$ cat src/rtl/ttd_avg.sv
// ============================================================================
// Module   : ttd_avg
// Function : Averaging time-to-digital converter for the capacitor/comparator
//            temperature front end. Optional macro: TTD_GLITCH_FILTER_EN.
// Revision : 1.0
// ============================================================================
`timescale 1ns/1ps
`default_nettype none

module ttd_avg #(
    parameter int CNT_WIDTH  = 9,
    parameter int RST_CYCLES = 16,
    parameter int AVG_LOG2   = 2,
    parameter int OUT_WIDTH  = 8
) (
    input  logic                 clk,
    input  logic                 rst,
    input  logic                 start,
    input  logic                 continuous,
    input  logic                 in,
    output logic                 rst_cap,
    output logic                 busy,
    output logic [OUT_WIDTH-1:0] sample_out,
    output logic                 sample_valid,
    input  logic                 sample_ready,
    output logic                 sample_timeout
);

    localparam int c_ACC_W = CNT_WIDTH + AVG_LOG2;
    localparam int c_IDX_W = AVG_LOG2 + 1;
    localparam int c_RC_W  = $clog2(RST_CYCLES + 1);
    localparam logic [c_RC_W-1:0]    c_RST_LAST = c_RC_W'(RST_CYCLES - 1);
    localparam logic [c_IDX_W-1:0]   c_NSAMP    = c_IDX_W'(2 ** AVG_LOG2);
    localparam logic [CNT_WIDTH-1:0] c_CNT_MAX  = '1;
    localparam logic [OUT_WIDTH-1:0] c_OUT_MAX  = '1;

    typedef enum logic [1:0] {
        S_IDLE   = 2'd0,
        S_RESET  = 2'd1,
        S_CHARGE = 2'd2,
        S_DONE   = 2'd3
    } state_t;

    state_t               r_state;
    logic                 r_in_meta;
    logic                 r_in_s;
    logic                 r_in_d;
    logic [c_RC_W-1:0]    r_rst_cnt;
    logic [CNT_WIDTH-1:0] r_cnt;
    logic [c_IDX_W-1:0]   r_idx;
    logic [c_ACC_W-1:0]   r_acc;
    logic                 r_to;

    logic                 w_edge;
    logic                 w_slot_free;
    logic                 w_sample_done;
    logic [CNT_WIDTH-1:0] w_sample;
    logic [CNT_WIDTH-1:0] w_avg;
    logic [OUT_WIDTH-1:0] w_sat;
    logic [c_IDX_W-1:0]   w_idx_next;

    always_ff @(posedge clk) begin
        if (rst) begin
            r_in_meta <= 1'b0;
            r_in_s    <= 1'b0;
            r_in_d    <= 1'b0;
        end else begin
            r_in_meta <= in;
            r_in_s    <= r_in_meta;
            r_in_d    <= r_in_s;
        end
    end

`ifdef TTD_GLITCH_FILTER_EN
    // Edge only after two consecutive high samples following a low one.
    logic r_in_d2;

    always_ff @(posedge clk) begin
        if (rst) begin
            r_in_d2 <= 1'b0;
        end else begin
            r_in_d2 <= r_in_d;
        end
    end

    assign w_edge = r_in_s & r_in_d & ~r_in_d2;
`else
    assign w_edge = r_in_s & ~r_in_d;
`endif

    assign w_slot_free   = ~sample_valid | sample_ready;
    assign w_sample_done = w_edge | (r_cnt == c_CNT_MAX);
    assign w_sample      = w_edge ? r_cnt : c_CNT_MAX;
    assign w_idx_next    = r_idx + c_IDX_W'(1);
    assign w_avg         = r_acc[c_ACC_W-1:AVG_LOG2];

    generate
        if (OUT_WIDTH < CNT_WIDTH) begin : g_sat
            assign w_sat = (|w_avg[CNT_WIDTH-1:OUT_WIDTH]) ? c_OUT_MAX : w_avg[OUT_WIDTH-1:0];
        end else begin : g_nosat
            assign w_sat = w_avg[OUT_WIDTH-1:0];
        end
    endgenerate

    always_ff @(posedge clk) begin
        if (rst) begin
            r_state        <= S_IDLE;
            rst_cap        <= 1'b1;
            busy           <= 1'b0;
            sample_out     <= '0;
            sample_valid   <= 1'b0;
            sample_timeout <= 1'b0;
            r_rst_cnt      <= '0;
            r_cnt          <= '0;
            r_idx          <= '0;
            r_acc          <= '0;
            r_to           <= 1'b0;
        end else begin
            // DONE below overrides this clear when both happen together.
            if (sample_valid && sample_ready) begin
                sample_valid <= 1'b0;
            end
            case (r_state)
                S_IDLE: begin
                    if ((start || continuous) && w_slot_free) begin
                        r_state   <= S_RESET;
                        busy      <= 1'b1;
                        r_rst_cnt <= '0;
                        r_acc     <= '0;
                        r_idx     <= '0;
                    end
                end
                S_RESET: begin
                    if (r_rst_cnt == c_RST_LAST) begin
                        r_state <= S_CHARGE;
                        rst_cap <= 1'b0;
                        r_cnt   <= '0;
                    end else begin
                        r_rst_cnt <= r_rst_cnt + c_RC_W'(1);
                    end
                end
                S_CHARGE: begin
                    if (w_sample_done) begin
                        r_acc     <= r_acc + c_ACC_W'(w_sample);
                        r_idx     <= w_idx_next;
                        rst_cap   <= 1'b1;
                        r_rst_cnt <= '0;
                        if (!w_edge) begin
                            r_to <= 1'b1;
                        end
                        r_state <= (w_idx_next == c_NSAMP) ? S_DONE : S_RESET;
                    end else begin
                        r_cnt <= r_cnt + CNT_WIDTH'(1);
                    end
                end
                S_DONE: begin
                    sample_out     <= w_sat;
                    sample_valid   <= 1'b1;
                    sample_timeout <= r_to;
                    r_to           <= 1'b0;
                    busy           <= 1'b0;
                    r_state        <= S_IDLE;
                end
                default: begin
                    r_state <= S_IDLE;
                    busy    <= 1'b0;
                    rst_cap <= 1'b1;
                end
            endcase
        end
    end

endmodule

`default_nettype wire

$ cat config.mk
export PLATFORM = ihp-sg13g2
export DESIGN_NAME = ttd_avg
export DESIGN_NICKNAME = d
export VERILOG_FILES = /design/src/rtl/ttd_avg.sv
export SDC_FILE = /design/constraint.sdc
export NUM_CORES = 1
export LEC_CHECK = 0
export BUFFER_PORTS_ARGS = -buffer_cell sg13g2_buf_1
export CORE_ASPECT_RATIO = 0.9
export CORE_UTILIZATION = 66
export DETAILED_ROUTE_END_ITERATION = 8
export PLACE_DENSITY = 0.95
export SKIP_CTS_REPAIR_TIMING = 1
export SYNTH_ARGS = -nofsm -noshare
export SYNTH_HDL_FRONTEND = slang
export SYNTH_SLANG_ARGS = --single-unit
export TNS_END_PERCENT = 50
$ cat constraint.sdc
create_clock -name clk -period 4.54 [get_ports clk]
set_input_delay 0.227 -clock clk [delete_from_list [all_inputs] [get_ports clk]]
set_output_delay 0.227 -clock clk [all_outputs]
set_load 0.05 [all_outputs]
Word level (Yosys, flattened, before mapping). Index checks and enable logic that the tools add are counted.

Output and inout bits: 12. Register bits after elaboration: 46. Input bits: 6.

Add/subtract/negate cells: 4. Multiplexer cells: 30. Reduce and logical (&&, ||, !) cells: 17. Eq/ne operators: 12. Bitwise gates (word level): 5.

Operator list (count): two-way mux 9 bit (3); two-way mux 11 bit (2); one-hot mux 11 bit (2 select lines) (1); one-hot mux 9 bit (2 select lines) (1); two-way mux 5 bit (3); one-hot mux 5 bit (3 select lines) (1); AND reduction 3 bit (5); != test 2 bit (second input constant) (6); adder 11 x 9 -> 11 bit (1); nonzero test 2 bit (5); adder 9 x 1 -> 9 bit (second input constant) (1); == test 9 bit (second input constant) (1); two-way mux 2 bit (4); two-way mux 8 bit (1); one-hot mux 2 bit (4 select lines) (1); two-way mux 1 bit (7); two-way mux 3 bit (2); one-hot mux 1 bit (2 select lines) (3); one-hot mux 3 bit (2 select lines) (1); adder 5 x 1 -> 5 bit (second input constant) (1); == test 5 x 4 -> 1 bit (second input constant) (1); == test 2 bit (second input constant) (2); AND reduction 4 bit (1); adder 3 x 1 -> 3 bit (second input constant) (1); 10 further kinds (13).

Logic depth before layout (Yosys ltp).
Depth in word-level cells: 6. Gate-level depth with buffers: 11.

Worst setup path before layout. OpenSTA, ideal clock, no wires.

Kind: register to register. Start point: register r_cnt[1]. End point: register r_idx[2]. Buffers on the path: 2. Library setup time: 0.124 ns. Arrival: 1.404 ns. Setup slack: 3.012 ns. Clock period less this slack: 1.528 ns. Stages on the path, launching flop included: 11. Path through: dfrbpq_1 -> and3_2 -> and4_2 -> and4_1 -> or2_2 -> nor2_2 -> or3_1 -> buf_4 -> buf_16 -> o21ai_1 -> a21oi_1.

Longest elaborated chain between the ends: 4.

Ends and longest elaborated chain: from (decl) (RTL line 49) `logic [CNT_WIDTH-1:0] r_cnt;`; from (signal assigned) (RTL line 153) `r_cnt <= r_cnt + CNT_WIDTH'(1);`; == test 9 bit (RTL line 92) `assign w_sample_done = w_edge | (r_cnt == c_CNT_MAX);`; bitwise OR 1 bit (RTL line 92); != test 2 bit (no line); AND reduction 3 bit (no line); to (signal assigned) (RTL line 145) `r_idx <= w_idx_next;`; to (decl) (RTL line 50) `logic [c_IDX_W-1:0] r_idx;`.

No other way between the ends. A chain may end at the register's enable or synchronous reset.

Final worst setup path.
Start point: register r_cnt[1]. End point: register r_acc[10].

Longest elaborated chain between the ends: 4. Elaborated cells on any way between the ends: 8.

Ends and longest elaborated chain: two-way mux 9 bit or == test 9 bit (tied branches) (RTL line 93, 92); adder 11 x 9 -> 11 bit or bitwise OR 1 bit (tied branches) (RTL line 144, 92); two-way mux 11 bit or != test 2 bit (tied branches); one-hot mux 11 bit (2 select lines) or AND reduction 3 bit (tied branches); to (signal assigned) (RTL line 144) `r_acc <= r_acc + c_ACC_W'(w_sample);`; to (decl) (RTL line 51) `logic [c_ACC_W-1:0] r_acc;`.

Parallel ways exist; a longest one is shown, timed or not. The select of a mux whose other input is x is not followed.

==> results_dict.tcl <==
set metrics [dict create \
    maxSlewHeadroom 0.899 \
    power_w 0.000748 \
    coreArea_sq_um 7820 \
    postRouteAntennaNets 0 \
    rr_worst_depth 10 \
    cp-end-kind "flop" \
    grt_use_total 0.0886 \
    first_iter_violations 266 \
    rows 22 \
    metal3_length_um 3640 \
    grt_use_metal3 0.128 \
    synth_cells 365 \
    numPortBuffers 17 \
    cts_root_buffer "buf_4" \
    nets 448 \
    max-cap-violations 0 \
    cts_made_buffers 9 \
    synthTopCellsByCount "nor2_1 (51), dfrbpq_1 (46), a21oi_1 (42)" \
    ff2ff_setup_slack_ns 2.61 \
    grtUsagemetal2 0.237 \
    syn2layout_area_growth_pct 9.17 \
    drtPass1Iterations 4 \
    synthDistinctLibCells 40 \
    fin_crit_ns 1.93 \
    seq_area_frac_synth 0.425 \
    r2r-start "r_cnt[1]$_SDFFE_PP0P_" \
    synthTopCellsByArea "dfrbpq_1 (42%), a21oi_1 (7.2%), nor2_1 (7.0%)" \
    initial_core_util 0.678 \
    crit_type "reg -> reg" \
    crit_family "simple AND/OR/NAND/NOR gates" \
    grt_first_pass_wirelength_um 15700 \
    metal4_usage 0.00122 \
    insertion_delay_ns 0.23 \
    crit_start "r_cnt[1]$_SDFFE_PP0P_" \
    die_area_sq_um 15500 \
    cts_max_level 3 \
    r2r-end "r_acc[10]$_SDFFE_PP0P_" \
    worst_pin_slew_ns 0.253 \
    clkTransAtPathRegs_ns 0.04 \
    worstPathCellList "and3_2 > and4_2 > and4_1 > or2_2 > and2_1 > buf_1 > buf_1 > nand4_1 > mux2_1 > nand2_1" \
    grt_max_degree 9 \
    tap_cells 0 \
    drc 0 \
    grt_setup_unrepaired "false" \
    cts_buffer_depth 2 \
    vias 2776 \
    gr-max-usage-layer "Metal2" \
    path_depth 10 \
    grt_overflow 0 \
    die_h_um 120 \
    wl_um 9160 \
    antenna_found_initial 0 \
    hold_viol 0 \
    viasPerCell 6.28 \
    finalSetupTns_ns 0 \
    yosysTopAreaCell "dfrbpq_1" \
    ir_drop_uv 1240 \
    max_stage_delay_ns 0.27 \
    slew_viol_final 0 \
    yosysMostFrequentCell "nor2_1" \
    yosys.area.top_type_share 0.425 \
    drv_fanout 0 \
    netlist_area_sq_um 5310 \
    min_path_type "in -> reg" \
    syn_area_per_cell_sq_um 14.5 \
    dp_hpwl_um 7100 \
    clock-sinks 46 \
    crit_required_ns 4.65 \
    leakage_nw 151 \
    startpoint_type "flop" \
    io_pins 18 \
    grt_pass1_vias 2681 \
    cp_max_fo 8 \
    fp.dieW_um 130 \
    yosysWarnings 1 \
    status "completed" \
    finalSetupViolCount 0 \
    fmax_ghz 0.517 \
    crit_end "r_acc[10]$_SDFFE_PP0P_" \
    crit_slowest_cell "dfrbpq_1" \
    wl_metal4_um 661 \
    cts_tree "built" \
    clock_skew_ns 0.00643 \
    place_congestion 0.453 \
    wl_per_cell_um 20.7 \
    num-fill-cells 363 \
    arrival_ns 2.05 \
    critical_path_buf_inv_count 2 \
    layout-drive-gt1-share 0.0452 \
    pwr_density_cell_nw_per_um2 129 \
    cpMostUsedCell "buf_1" \
    synth_seq_cells 46 \
    antennaDiodeCount 0 \
    wl_metal2_um 4860 \
    synth-main-ff-cell "dfrbpq_1" \
    fin_crit_sh 0.426 \
]
## worst reg2reg max path: stages, from the launching register on
cell and delay [ns]:
dfrbpq_1 0.27, and3_2 0.20, and4_2 0.23, and4_1 0.19, or2_2 0.12, and2_1 0.16
buf_1 0.15, buf_1 0.18, nand4_1 0.15, mux2_1 0.14, nand2_1 0.03
## registers in the layout, summed over array words and instances, names as in the netlist, 2 cells and up
name,count
r_idx,3
r_state,2
r_rst_cnt,5
sample_out,8
r_acc,11
r_cnt,9
## layout make-up
cell class	instances	area, sq um	area share
clock inverters	2	10.9	0.00188
clock buffers	9	131	0.0226
tie cells	46	334	0.0576
repair buffers	43	312	0.0539
flip-flops and latches	46	2250	0.389
inverters	15	81.6	0.0141
multi-input cells	281	2670	0.461
## layer usage
layer / up-vias / part of all wire
Metal1: 1416 / -
Metal2: 1233 / 0.53
Metal3: 127 / 0.40
Metal4: 0 / 0.072
Metal5: - / 0
## kinds of logic (layout without fill, tap and decap cells)
kind of cell / count (synthesis) / in the layout / share of synthesized area
mux: 4 / 4 / 0.0137
simple gates: 169 / 169 / 0.283
flops: 46 / 46 / 0.425
xor+xnor: 6 / 6 / 0.0164
compound gates: 102 / 102 / 0.190
other cells: 1 / 46 / 0.00137
buf+inv: 37 / 69 / 0.0708
## power by group
part	switching [W]	internal, W	total, W
Combinational	0.0000238	0.00000975	0.0000335
Sequential	0.00000215	0.000549	0.000551
Clock	0.0000891	0.0000742	0.000163
Total	0.000115	0.000633	0.000748
## metrics by stage
step                      setup slack [ns]  utilization  cell area [sq um]  instances  hold WS (ns)
final                                 2.61        0.740               5790        442         0.141
after global routing                  2.45        0.740               5790        442         0.110
after CTS                             2.63        0.740               5790        442         0.132
after detailed placement              2.65        0.722               5650        431         0.251
after global placement                2.69        0.722               5650        431         0.251
after floorplan                       3.01            -               5630        410         0.246
## placed cells by master, fill, tap and decap left out, types with 2 or more instances in the layout
cell and n:
nor2_2 3, a21oi_1 42, nor4_1 2, or2_1 6, nand3_1 6, a22oi_1 11, xor2_1 3, nor2b_1 4
nand2_1 23, o21ai_1 35, nand3b_1 8, a21o_1 8, nor2_1 51, xnor2_1 3, nand2b_1 15, mux2_1 4
buf_4 9, a221oi_1 5, nor3_1 28, nand4_1 5, and2_1 7, tiehi 46, buf_1 43, inv_1 17
dfrbpq_1 46
## worst min-delay path by stage
| stage | startpoint | end | depth (start not counted) |
|---|---|---|---|
| floorplan | r_in_meta$_SDFF_PP0_ | r_in_s$_SDFF_PP0_ | 1 |
| global placement | r_in_meta$_SDFF_PP0_ | r_in_s$_SDFF_PP0_ | 1 |
| detailed placement | r_in_meta$_SDFF_PP0_ | r_in_s$_SDFF_PP0_ | 1 |
| CTS | in | r_in_meta$_SDFF_PP0_ | 2 |
| global route | in | r_in_meta$_SDFF_PP0_ | 2 |
| finish | in | r_in_meta$_SDFF_PP0_ | 2 |
Power figures use the tool's default switching activity.
